$ cat src/rtl/bcd_pkg.sv
// bcd_pkg: shared BCD types, limits and the load-value clamp helper.
// Used by bcd_digit_cell and bcd_updown_counter.
package bcd_pkg;

  typedef logic [3:0] bcd_digit_t;

  localparam bcd_digit_t BCD_MAX = 4'd9;
  localparam bcd_digit_t BCD_MIN = 4'd0;

  // Non-decimal nibbles (A..F) saturate to 9 so the counter never holds
  // an illegal BCD digit.
  function automatic bcd_digit_t bcd_clamp(input bcd_digit_t v);
    return (v > BCD_MAX) ? BCD_MAX : v;
  endfunction

endpackage

$ cat src/rtl/bcd_digit_cell.sv
// bcd_digit_cell: one BCD decade with clear / optional load / up-down step.
// Optional feature macro: BCD_CNT_LOAD_EN (adds load and d ports).
// Ports:
//   clk, reset_n  clock, async active-low reset
//   step          advance this digit one place this edge
//   up            1 = increment, 0 = decrement
//   clear         sync clear to 0 (highest priority)
//   load, d       sync load of clamped d (macro only)
//   q             digit value
//   at_max/at_min q == 9 / q == 0, feed the carry/borrow chain
import bcd_pkg::*;

module bcd_digit_cell (
  input  logic       clk,
  input  logic       reset_n,
  input  logic       step,
  input  logic       up,
  input  logic       clear,
`ifdef BCD_CNT_LOAD_EN
  input  logic       load,
  input  bcd_digit_t d,
`endif
  output bcd_digit_t q,
  output logic       at_max,
  output logic       at_min
);

  always_ff @(posedge clk or negedge reset_n) begin
    if (!reset_n)
      q <= BCD_MIN;
    else if (clear)
      q <= BCD_MIN;
`ifdef BCD_CNT_LOAD_EN
    else if (load)
      q <= bcd_clamp(d);
`endif
    else if (step) begin
      if (up) q <= (q >= BCD_MAX) ? BCD_MIN : q + 4'd1;
      else    q <= (q == BCD_MIN) ? BCD_MAX : q - 4'd1;
    end
  end

  assign at_max = (q == BCD_MAX);
  assign at_min = (q == BCD_MIN);

endmodule

$ cat src/rtl/bcd_updown_counter.sv
// bcd_updown_counter: DIGITS-decade BCD up/down counter, wrap or saturate.
// Optional feature macro: BCD_CNT_LOAD_EN (adds load / load_val ports).
// Parameters: DIGITS (1..8), WRAP (1 wrap, 0 saturate at terminal).
// Ports:
//   clk, reset_n  clock, async active-low reset
//   enable        count-step qualifier
//   up            1 = increment, 0 = decrement
//   clear         sync clear (beats load and step)
//   load,load_val sync parallel load, digits > 9 clamp to 9 (macro only)
//   count         BCD value, digit 0 in [3:0]
//   done          combinational: enable & count at terminal for current up
import bcd_pkg::*;

module bcd_updown_counter #(
  parameter int DIGITS = 3,
  parameter int WRAP   = 1
) (
  input  logic                clk,
  input  logic                reset_n,
  input  logic                enable,
  input  logic                up,
  input  logic                clear,
`ifdef BCD_CNT_LOAD_EN
  input  logic                load,
  input  logic [4*DIGITS-1:0] load_val,
`endif
  output logic [4*DIGITS-1:0] count,
  output logic                done
);

  logic [DIGITS-1:0][3:0] q;
  logic [DIGITS-1:0]      at_max, at_min, step;
  // run[k]: digits 0..k-1 all sit at the terminal digit for this direction.
  logic [DIGITS:0]        run;
  logic                   term, base_step;

  assign run[0] = 1'b1;

  genvar k;
  generate
    for (k = 0; k < DIGITS; k++) begin : g_dig
      assign run[k+1] = run[k] & (up ? at_max[k] : at_min[k]);
      assign step[k]  = base_step & run[k];

      bcd_digit_cell u_cell (
        .clk     (clk),
        .reset_n (reset_n),
        .step    (step[k]),
        .up      (up),
        .clear   (clear),
`ifdef BCD_CNT_LOAD_EN
        .load    (load),
        .d       (load_val[4*k +: 4]),
`endif
        .q       (q[k]),
        .at_max  (at_max[k]),
        .at_min  (at_min[k])
      );
    end
  endgenerate

  assign term = run[DIGITS];

  // In saturate mode the step is suppressed at terminal so every digit holds.
  // clear/load priority is resolved inside the cell, so step needs no gating.
  assign base_step = enable & ((WRAP != 0) | ~term);

  assign done  = enable & term;
  assign count = q;

endmodule

$ cat config.mk
export PLATFORM = ihp-sg13g2
export DESIGN_NAME = bcd_updown_counter
export DESIGN_NICKNAME = d
export VERILOG_FILES = /design/src/rtl/bcd_pkg.sv /design/src/rtl/bcd_digit_cell.sv /design/src/rtl/bcd_updown_counter.sv
export SDC_FILE = /design/constraint.sdc
export NUM_CORES = 1
export LEC_CHECK = 0
export BUFFER_PORTS_ARGS = -buffer_cell sg13g2_buf_2
export CORE_AREA = 24 24 87 90
export CTS_CLUSTER_DIAMETER = 40
export DETAILED_ROUTE_END_ITERATION = 10
export DIE_AREA = 0 0 111 114
export PLACE_DENSITY = 0.76
export SETUP_SLACK_MARGIN = 0.02
export SLEW_MARGIN = 30
export SYNTH_ARGS = -nofsm -noshare
export SYNTH_HDL_FRONTEND = slang
export SYNTH_SLANG_ARGS = --single-unit
$ cat constraint.sdc
create_clock -name clk -period 2.9 [get_ports clk]
set_input_delay 0.29 -clock clk [delete_from_list [all_inputs] [get_ports clk]]
set_output_delay 0.29 -clock clk [all_outputs]
set_load 0.05 [all_outputs]
After elaboration in Yosys (flattened, before gate mapping)
Cells that the tools add are included.
{"block": "classes", "add_sub_neg": 6, "n_lt_le_gt_ge": 3, "eq_ne": 3, "n_mux": 18, "bitwise_logic": 5, "reduce_logical": 6}
{"operator": "4-bit two-way mux", "count": 15}
{"operator": "4-bit by 1-bit adder with 4-bit output (second input constant)", "count": 3}
{"operator": "4-bit equality test (second input constant)", "count": 3}
{"operator": "4-bit greater-or-equal comparator (second input constant)", "count": 3}
{"operator": "4-bit zero test", "count": 3}
{"operator": "4-bit by 1-bit subtractor with 4-bit output (second input constant)", "count": 3}
{"operator": "2-bit nonzero test", "count": 3}
{"operator": "1-bit bitwise AND", "count": 5}
{"operator": "1-bit two-way mux", "count": 3}
{"block": "word_totals", "ff_bits": 12, "output_inout_bits": 13}

Depth between registers and ports, before layout
Gate-level depths: netlist of the first run.
{"block": "depth", "word_depth": 6, "ltp_mapped": 7, "mapped_depth_nobuf": 5}

Cells and area by module
From an unflattened synthesis of the first run, not the netlist that was laid out.
{"block": "hier_totals", "cells_unflattened": 145, "area_unflattened_um2": 2144.4}
{"module": "bcd_digit_cell", "n_inst": 3, "cells_per_inst": 45, "area_per_inst_um2": 684.0}
{"module": "bcd_updown_counter", "n_inst": 1, "cells_per_inst": 10, "area_per_inst_um2": 92.5}

Worst setup path after synthesis of the first run
Ideal clock, no wire load.
{"block": "synth_path", "kind": "register -> output", "start": "register g_dig[0].u_cell.q[3]", "end": "output port done", "arrival_ps": 1174, "slack_ps": 1436, "path_stages_with_launch": 5, "cell_sequence": "dfrbpq_1 > and2_1 > a21oi_2 > nor4_2 > and2_1"}
{"block": "synth_between", "elab_chain_cells": 5, "word_cells_on_any_way": 6, "classes_between": "1 x eq/ne; 1 x mux; 3 x bitwise; 1 x reduce/logical"}
{"element": "start, declared", "line": "bcd_digit_cell.sv:23", "source": "output bcd_digit_t q,"}
{"element": "start signal, assigned", "line": "bcd_digit_cell.sv:38", "source": "if (up) q <= (q >= BCD_MAX) ? BCD_MIN : q + 4'd1;"}
{"element": "start signal, assigned", "line": "bcd_digit_cell.sv:39", "source": "else q <= (q == BCD_MIN) ? BCD_MAX : q - 4'd1;"}
{"element": "4-bit equality test / 4-bit zero test (equally long branches)", "line": "bcd_digit_cell.sv:43, bcd_digit_cell.sv:44"}
{"element": "1-bit two-way mux *", "line": "bcd_updown_counter.sv:42", "source": "assign run[k+1] = run[k] & (up ? at_max[k] : at_min[k]);"}
{"element": "1-bit bitwise AND * (2 in a row)", "line": "bcd_updown_counter.sv:42"}
{"element": "1-bit bitwise AND *", "line": "bcd_updown_counter.sv:68", "source": "assign done = enable & term;"}
{"element": "end, declared", "line": "bcd_updown_counter.sv:28", "source": "output logic done"}
Mark *: on every way between the ends. The rest lies on a longest branch, timed or not.

Worst setup path after layout of the first run
{"block": "layout_path", "start": "input port up", "end": "output port done"}
{"block": "layout_between", "elab_chain_cells": 4, "word_cells_on_any_way": 6, "classes_between": "3 x mux; 3 x bitwise"}
{"element": "start, declared", "line": "bcd_updown_counter.sv:21", "source": "input logic up,"}
{"element": "1-bit two-way mux", "line": "bcd_updown_counter.sv:42"}
{"element": "1-bit bitwise AND", "line": "bcd_updown_counter.sv:42"}
{"element": "1-bit bitwise AND *", "line": "bcd_updown_counter.sv:42"}
{"element": "1-bit bitwise AND *", "line": "bcd_updown_counter.sv:68"}
Marks and branches as above.

==> results of run 1 <==
[power groups by stage]
stage | Combinational [µW] | Clock [µW] | Sequential [µW]
global route | 92.0 | 65.3 | 237
global placement | 82.0 | 0 | 241
floorplan | 49.7 | 0 | 254
CTS | 84.0 | 57.5 | 236
finish | 83.7 | 55.3 | 237
detailed placement | 83.8 | 0 | 241
[cells in the final DEF, fill, tap and decap left out]
| master | count |
|---|---|
| buf_2 | 20 |
| buf_1 | 15 |
| dfrbpq_1 | 12 |
| a21oi_1 | 11 |
| nand2b_1 | 11 |
| nor3_1 | 10 |
| nor2_1 | 10 |
| nand2_1 | 10 |
| o21ai_1 | 9 |
| nand3_1 | 7 |
| and2_1 | 5 |
| inv_1 | 5 |
| a221oi_1 | 5 |
| or2_1 | 4 |
| a22oi_1 | 4 |
| nor2b_1 | 4 |
| and3_1 | 3 |
| a21o_1 | 3 |
| or3_1 | 2 |
| nand4_1 | 2 |
| mux2_1 | 2 |
| xnor2_1 | 2 |
| nor4_1 | 2 |
| a21oi_2 | 1 |
| nand2_2 | 1 |
| nor4_2 | 1 |
| or4_1 | 1 |
| nor2b_2 | 1 |
| nand3b_1 | 1 |
[metal layers]
| metal | share of wire (%) | routed length (µm) |
|---|---|---|
| Metal5 | 0 | 0 |
| Metal4 | 4.0 | 146 |
| Metal3 | 45 | 1620 |
| Metal2 | 51 | 1860 |
[metrics by stage]
stage                     total power (µW)  hold slack (ns)  std cells  util [%]  area, µm²
after detailed placement               325            0.368        161      52.3       1990
after CTS                              378            0.259        164      53.1       2020
after global routing                   394            0.259        164      53.1       2020
final                                  376            0.260        164      53.1       2020
after floorplan                        303            0.349        138         -       1830
after global placement                 323            0.366        161      52.3       1990
[cell families after synthesis]
family | after synthesis
AND/OR/NAND/NOR | 75
AO/OA/AOI/OAI | 33
buffers and inverters | 14
flip-flops | 12
XOR/XNOR | 2
multiplexers | 2
[final timing paths]
kind / slack, ns / endpoint / depth (start not counted)
min in group asynchronous: 0.32 / g_dig[1].u_cell.q[1]$_DFFE_PN0P_ / 1
setup / recovery: 1.19 / done / 7
setup reg to reg: 1.67 / g_dig[2].u_cell.q[0]$_DFFE_PN0P_ / 5
hold reg to reg: 0.39 / g_dig[0].u_cell.q[0]$_DFFE_PN0P_ / 2
max in group asynchronous: 2.27 / g_dig[2].u_cell.q[1]$_DFFE_PN0P_ / 2
hold / removal: 0.26 / g_dig[0].u_cell.q[0]$_DFFE_PN0P_ / 2
[critical path: cells and delay by family]
family / cells / cell delay [ns]
buf+inv: 3 / 0.37
simple gates: 3 / 0.64
compound gates: 1 / 0.11
[cell type report]
type                       instances  share of cell area (%)
multi-input combinational        112                    55.1
inverter                           5                    1.35
sequential                        12                    29.1
timing repair buffer              32                    13.0
clock buffer                       3                    1.35
==> summary.txt, run 1 <==
Status
  • Status: finished, final reports clean

Worst setup path
  • CP Capture Type: primary output
  • Worst r2r src: g_dig[0].u_cell.q[0]$_DFFE_PN0P_
  • CP Cell Sequence: buf_2, buf_1, and2_1, a21oi_2, nor4_2, and2_1, buf_2
  • Slowest cell on crit path: nor4_2
  • Crit path launch type: input pin
  • Critical path class: in -> out
  • Worst path max stage delay: 0.34 ns
  • Worst-path fanout max: 8
  • Worst setup path start: up
  • CP Data Required Time: 2.61 ns
  • Crit path DAT: 1.42 ns

Logic synthesis
  • Complex-gate fraction of the synthesized area: 19.2%
  • Mux contribution to synthesized area: 1.99%
  • Post-Syn Nets: 143
  • Synth area leaders: dfrbpq_1 (32%), a21oi_1 (5.5%), nand2b_1 (5.5%)
  • Sequential element share of the synthesized area: 32.2%
  • Warnings from Yosys: 1
  • Synthesized flop and latch total: 12
  • Xor/xnor share of the synthesized area: 1.59%
  • Main combinational cell family by area after synthesis: simple AND/OR/NAND/NOR gates
  • Post-synth top cells: dfrbpq_1 (12), a21oi_1 (11), nand2b_1 (11)
  • Post-synth top area share: 32.2%
  • Most common cell in the netlist: dfrbpq_1
  • Cells after Synth: 138
  • Simple-Gate Fraction of Synth Area: 38.2%
  • Synth cell types: 29
  • Post-Syn Area: 1830 µm²
  • Synth Area per Inst: 13.2 µm²
  • Cell taking the most area after synthesis: dfrbpq_1
  • Main flop type after synthesis: dfrbpq_1

Job
  • Max Cap Viol: 0

Global route
  • Largest net degree at the start of global routing: 9
  • GR Layer Usage Metal3: 6.08%
  • Total track usage: 4.11%
  • Metal2 Use GR: 11.0%
  • Vias in the first global route: 1,003
  • Initial antenna violation count: 0
  • Global-route layer with the greatest usage: Metal2
  • First-pass GRT wire length: 6.02 mm
  • GR Overflow Total: 0
  • Routing usage on Metal4: 0%

Pwr
  • Sequential share of power: 63.0%
  • Internal: 283 µW
  • Sw Share: 24.6%
  • Clk pwr share: 14.7%
  • Comb power frac: 22.3%
  • Leakage: 0.116 µW
  • Cell area power density: 186 nW/µm²
  • Peak VDD IR: 1170 µV
  • Switching power: 92.5 µW

Placement
  • Pre-CTS setup slack: 1.21 ns
  • Global placer's final weighted congestion: 0.499
  • I/O Buffers: 17
  • Dpl hpwl: 2.88 mm

Route
  • Final ANT Viol Nets: 0
  • Vias per inst: 6.40
  • Post-route DRC: 0
  • DR WL/cell: 22.1 µm
  • First DRT Iteration DRCs: 102
  • Routed vias: 1,049
  • Final WL: 3.63 mm
  • Detailed-router iteration count before antenna repair: 4

Clock network
  • Root buf cell: buf_2
  • CTS buffer count: 3
  • CTS tree: done
  • Post-CTS Setup Inserts: 0
  • Clock Latency Late Sink: 0.17 ns
  • PostCTS Resize Cnt: 0
  • Reg clk slew, reported paths: 0.07 ns
  • Clk sinks: 12
  • CTS HTree Levels: 1
  • CTS Hold Bufs: 0
  • Maximum root-to-sink buffer count: 2

Die
  • DIE AREA: 12,700 µm²
  • Tapcell Cnt: 0
  • Ports: 18
  • Die Y: 114 µm
  • Core ar.: 3800 µm²
  • Starting Density: 48.0%
  • Die width: 111 µm
  • Core Rows: 16

Timing
  • Fmax: 0.586 GHz
  • Worst slew margin: 86.8%
  • Final setup vio count: 0
  • Slew @ Worst Pin: 0.332 ns
  • Max-fanout violation count: 0
  • Pins Over Slew Limit: 0
  • TNS Setup: 0 ns
  • RSZ-0062 raised after global routing: false
  • Final Hold Fails: 0
  • PnR worst setup slack: 1.19 ns
  • Fin crit share: 58.9%
  • Tmin final: 1.71 ns
  • Clk_skew: 0.00392 ns

Cells and area
  • Fraction of layout cells with a size suffix above 1: 14.6%
  • Ant. Diodes: 0
  • Biggest regs: g_dig.u_cell.q (12)
  • FF+latch area: 588 µm²
  • Final-stage net count: 171
  • Biggest register: g_dig.u_cell.q
  • Multi-input gate area: 1110 µm²
  • Largest register FFs: 12
  • FILL cells: 236
  • Area delta synth->final: 10.5%

Hold path
  • Hold Crit Start: clear
  • Hold Crit Class: in -> reg
(Power assumes the default switching activity.)
==> run 2: changes to the inputs <==
==> constraint.sdc (replaced) <==
create_clock -name clk -period 1.7 [get_ports clk]
set_input_delay 0.17 -clock clk [delete_from_list [all_inputs] [get_ports clk]]
set_output_delay 0.17 -clock clk [all_outputs]
set_load 0.05 [all_outputs]
==> summary.txt, run 2 (synthesis gave the netlist of run 1 again) <==
Status
  • Status: finished, final reports clean

Pwr
  • Leakage: 0.116 µW
  • Peak VDD IR: 1710 µV
  • Cell area power density: 318 nW/µm²
  • Comb power frac: 22.7%
  • Switching power: 158 µW
  • Internal: 483 µW
  • Sequential share of power: 62.8%
  • Clk pwr share: 14.6%
  • Sw Share: 24.7%

Timing
  • Final setup vio count: 0
  • Pins Over Slew Limit: 0
  • RSZ-0062 raised after global routing: false
  • Tmin final: 1.43 ns
  • Clk_skew: 0.0113 ns
  • Hold slack: 0.169 ns
  • Final Hold Fails: 0
  • Fin crit share: 84.1%
  • PnR worst setup slack: 0.271 ns
  • Slew @ Worst Pin: 0.303 ns
  • TNS Setup: 0 ns
  • Fmax: 0.700 GHz
  • Max-fanout violation count: 0
  • Worst slew margin: 87.9%

Route
  • Final WL: 3.76 mm
  • Final ANT Viol Nets: 0
  • Vias per inst: 6.45
  • Post-route DRC: 0
  • Routed vias: 1,057
  • First DRT Iteration DRCs: 57
  • DR WL/cell: 22.9 µm
  • Detailed-router iteration count before antenna repair: 4

Worst setup path
  • Reg2reg path depth: 5
  • Crit path DAT: 1.26 ns
  • Worst-path fanout max: 8
  • CP Capture Type: primary output
  • Crit path launch type: register
  • Critical path class: reg -> out
  • CP Data Required Time: 1.53 ns

Placement
  • Dpl hpwl: 2.96 mm
  • I/O Buffers: 17
  • Pre-CTS setup slack: 0.309 ns
  • Global placer's final weighted congestion: 0.501

Clock network
  • Root buf cell: buf_2
  • CTS Hold Bufs: 0
  • CTS buffer count: 3
  • Clk sinks: 12
  • CTS HTree Levels: 1
  • CTS tree: done
  • Reg clk slew, reported paths: 0.07 ns
  • Clock Latency Late Sink: 0.17 ns
  • Post-CTS Setup Inserts: 0
  • Maximum root-to-sink buffer count: 2
  • PostCTS Resize Cnt: 0

Die
  • Die Y: 114 µm
  • Die width: 111 µm
  • Tapcell Cnt: 0
  • Core Rows: 16
  • DIE AREA: 12,700 µm²
  • Ports: 18
  • Core ar.: 3800 µm²
  • Starting Density: 48.0%

Cells and area
  • Area delta synth->final: 10.5%
  • Biggest register: g_dig.u_cell.q
  • Largest register FFs: 12
  • Final-stage net count: 171
  • Commonest non-fill, non-tap cells in the layout: buf_2 (20), buf_1 (15), dfrbpq_1 (12), a21oi_1 (11), nand2b_1 (11)
  • FILL cells: 243
  • Ant. Diodes: 0
  • Fraction of layout cells with a size suffix above 1: 14.6%
  • Leading cell type in the layout, fill and taps excluded: buf_2
  • Final design utilization: 53.1%
  • Biggest regs: g_dig.u_cell.q (12)

Global route
  • Largest net degree at the start of global routing: 9
  • Initial antenna violation count: 0
  • Total track usage: 4.18%
  • GR Overflow Total: 0
  • First-pass GRT wire length: 6.13 mm
  • Vias in the first global route: 1,061

Job
  • Max Cap Viol: 0

Hold path
  • Hold Crit Class: in -> reg
  • Worst Hold Depth: 2
## run 2: final timing paths
| check | startpoint | end | slack [ns] |
|---|---|---|---|
| worst min register to register | g_dig[1].u_cell.q[3]$_DFFE_PN0P_ | g_dig[1].u_cell.q[2]$_DFFE_PN0P_ | 0.40 |
| worst max-delay path | g_dig[1].u_cell.q[3]$_DFFE_PN0P_ | done | 0.27 |
| worst min-delay path | clear | g_dig[0].u_cell.q[0]$_DFFE_PN0P_ | 0.17 |
| min in group asynchronous | reset_n | g_dig[1].u_cell.q[1]$_DFFE_PN0P_ | 0.20 |
| worst max register to register | g_dig[1].u_cell.q[3]$_DFFE_PN0P_ | g_dig[2].u_cell.q[0]$_DFFE_PN0P_ | 0.48 |
| max in group asynchronous | reset_n | g_dig[2].u_cell.q[0]$_DFFE_PN0P_ | 1.19 |
## run 2: stage by stage
stage                     power [µW]  area [µm²]  instances
after floorplan                  518        1830        138
after global placement           552        1990        161
after detailed placement         554        1990        161
after CTS                        643        2020        164
after global routing             669        2020        164
final                            641        2020        164
## run 2: worst max-delay path, cell delays in order, from the launching register on
cell and delay (ns):
dfrbpq_1 0.26, buf_1 0.16, a22oi_1 0.11, nor4_2 0.26, and2_1 0.15, buf_2 0.14
## run 2: layout make-up
type / instances / area, µm² / area share, %
Timing Repair Buffer: 32 / 263 / 13.0
Multi-Input combinational cell: 112 / 1110 / 55.1
Sequential cell: 12 / 588 / 29.1
Inverter: 5 / 27.2 / 1.35
Clock buffer: 3 / 27.2 / 1.35
## run 2: routing by layer
metal	GRT usage, %	up-vias	share of wire (%)	wire length, µm
Metal1	-	550	-	-
Metal2	10.4	478	50	1870
Metal5	0	-	0	0
Metal4	0	0	2.7	102
Metal3	6.79	29	48	1790
## run 2: power groups by stage
stage	logic [µW]	clock network, µW	registers [µW]
after floorplan	84.7	0	433
after global placement	142	0	410
after detailed placement	144	0	411
after CTS	145	96.2	403
after global routing	160	106	403
final	145	93.4	403
==> run 3: changes to the inputs <==
--- a/config.mk
+++ b/config.mk
@@ -10,7 +10,7 @@
 export CTS_CLUSTER_DIAMETER = 40
 export DETAILED_ROUTE_END_ITERATION = 10
 export DIE_AREA = 0 0 111 114
-export PLACE_DENSITY = 0.76
+export PLACE_DENSITY = 0.79
 export SETUP_SLACK_MARGIN = 0.02
 export SLEW_MARGIN = 30
 export SYNTH_ARGS = -nofsm -noshare
==> constraint.sdc (replaced) <==
create_clock -name clk -period 1.3 [get_ports clk]
set_input_delay 0.13 -clock clk [delete_from_list [all_inputs] [get_ports clk]]
set_output_delay 0.13 -clock clk [all_outputs]
set_load 0.05 [all_outputs]
==> summary.txt, run 3 (synthesis gave the netlist of run 1 again) <==
Die
  • Ports: 18
  • Core ar.: 3800 µm²
  • Die Y: 114 µm
  • Die width: 111 µm
  • Core Rows: 16
  • Tapcell Cnt: 0
  • Starting Density: 48.0%
  • DIE AREA: 12,700 µm²

Timing
  • Fin crit share: 90.8%
  • Pins Over Slew Limit: 0
  • Final Hold Fails: 0
  • Max-fanout violation count: 0
  • Fmax: 0.847 GHz
  • Clk_skew: 0.00405 ns
  • Worst slew margin: 91.2%
  • TNS Setup: 0 ns
  • Hold slack: 0.0854 ns
  • Tmin final: 1.18 ns
  • Final setup vio count: 0
  • Slew @ Worst Pin: 0.221 ns
  • RSZ-0062 raised after global routing: false

Worst setup path
  • Crit path DAT: 1.05 ns
  • Slowest cell on crit path: dfrbpq_2
  • Crit path launch type: register
  • Worst-path fanout max: 6
  • CP Cell Sequence: nor3_1, a21oi_2, nor4_2, and2_1, buf_2
  • CP Capture Type: primary output
  • CP Data Required Time: 1.17 ns
  • Worst path max stage delay: 0.21 ns
  • Critical path class: reg -> out

Placement
  • I/O Buffers: 17
  • Placed Cells incl. Taps: 166
  • Dpl hpwl: 3.15 mm
  • Global placer's final weighted congestion: 0.491

Status
  • Status: finished, final reports clean

Cells and area
  • Fraction of layout cells with a size suffix above 1: 15.2%
  • Multi-input gate area: 1120 µm²
  • Leading cell type in the layout, fill and taps excluded: buf_1
  • Final cell count without fillers: 171
  • Area delta synth->final: 13.6%
  • FILL cells: 236
  • Biggest register: g_dig.u_cell.q
  • Commonest non-fill, non-tap cells in the layout: buf_1 (22), buf_2 (20), a21oi_1 (11), nand2b_1 (11), dfrbpq_1 (11)
  • FF+latch area: 590 µm²
  • Final-stage net count: 177
  • Ant. Diodes: 0
  • Biggest regs: g_dig.u_cell.q (12)
  • Largest register FFs: 12

Route
  • Wire length on Metal3: 1.72 mm
  • WL Metal2: 2.01 mm
  • Final WL: 3.93 mm
  • Post-route DRC: 0
  • DR WL/cell: 23.0 µm
  • First DRT Iteration DRCs: 131
  • Metal4 WL: 200 µm
  • Vias per inst: 6.57
  • Detailed-router iteration count before antenna repair: 4
  • Routed vias: 1,124
  • Final ANT Viol Nets: 0

Job
  • Max Cap Viol: 0

Clock network
  • Clk sinks: 12
  • CTS HTree Levels: 1
  • Clock Latency Late Sink: 0.18 ns
  • Maximum root-to-sink buffer count: 2
  • Root buf cell: buf_2
  • CTS tree: done
  • Reg clk slew, reported paths: 0.07 ns
  • CTS buffer count: 3

Hold path
  • Hold Crit Class: in -> reg

Pwr
  • Leakage: 0.113 µW
  • Peak VDD IR: 2620 µV
  • Cell area power density: 417 nW/µm²

Global route
  • Initial antenna violation count: 0
  • Vias in the first global route: 1,106
  • First-pass GRT wire length: 6.58 mm
  • Total track usage: 4.57%
  • GR Overflow Total: 0
  • Largest net degree at the start of global routing: 9
-- run 3: power breakdown --
group | switching (µW) | internal (µW)
logic | 124 | 71.5
clock network | 86.5 | 55.1
registers | 11.1 | 516
-- run 3: through the flow --
step / total power, µW / area (µm²) / worst slack [ns] / utilization, %
floorplan: 678 / 1830 / 0.0224 / -
global placement: 724 / 2030 / 0.169 / 53.3
detailed placement: 730 / 2030 / 0.144 / 53.3
CTS: 861 / 2070 / 0.0885 / 54.4
global route: 900 / 2070 / 0.0321 / 54.5
finish: 864 / 2070 / 0.120 / 54.5
-- run 3: final timing paths --
kind                                                  startpoint                               end  slack [ns]  cells after the start
worst min-delay path                                       clear  g_dig[1].u_cell.q[2]$_DFFE_PN0P_        0.09                      2
min in group asynchronous                                reset_n  g_dig[2].u_cell.q[3]$_DFFE_PN0P_        0.18                      1
max in group asynchronous                                reset_n  g_dig[1].u_cell.q[2]$_DFFE_PN0P_        0.86                      2
worst max-delay path            g_dig[0].u_cell.q[3]$_DFFE_PN0P_                              done        0.12                      5
worst min register to register  g_dig[1].u_cell.q[1]$_DFFE_PN0P_  g_dig[1].u_cell.q[1]$_DFFE_PN0P_        0.38                      2
worst max register to register  g_dig[0].u_cell.q[0]$_DFFE_PN0P_  g_dig[1].u_cell.q[3]$_DFFE_PN0P_        0.13                      7
-- run 3: area by class of cell --
cell class	instances	share of cell area (%)
multi-input combinational	112	53.8
sequential	12	28.4
timing repair buffer	38	14.8
clock buffer	4	1.66
inverter	5	1.31
-- run 3: critical path: cells and delay by family (launching register included) --
kind | cells | cell delay [ns]
AO/OA/AOI/OAI | 1 | 0.09
buffers and inverters | 1 | 0.14
AND/OR/NAND/NOR | 3 | 0.43
flip-flops | 1 | 0.21
-- run 3: layer usage --
metal   up-vias  global-route usage, %  share of wire, %
Metal1      570                      -                 -
Metal2      507                   12.3                51
Metal3       47                   6.62                44
Metal4        0                  0.116               5.1
Metal5        -                      0                 0
-- run 3: timing repair --
item / in CTS / in global routing
pin swaps: 1 / 1
setup endpoints to repair: 1 / 3
resized for setup: 0 / 1
setup buffers: 1 / 0
hold buffers: 0 / 0
hold endpoints to repair: 0 / 0
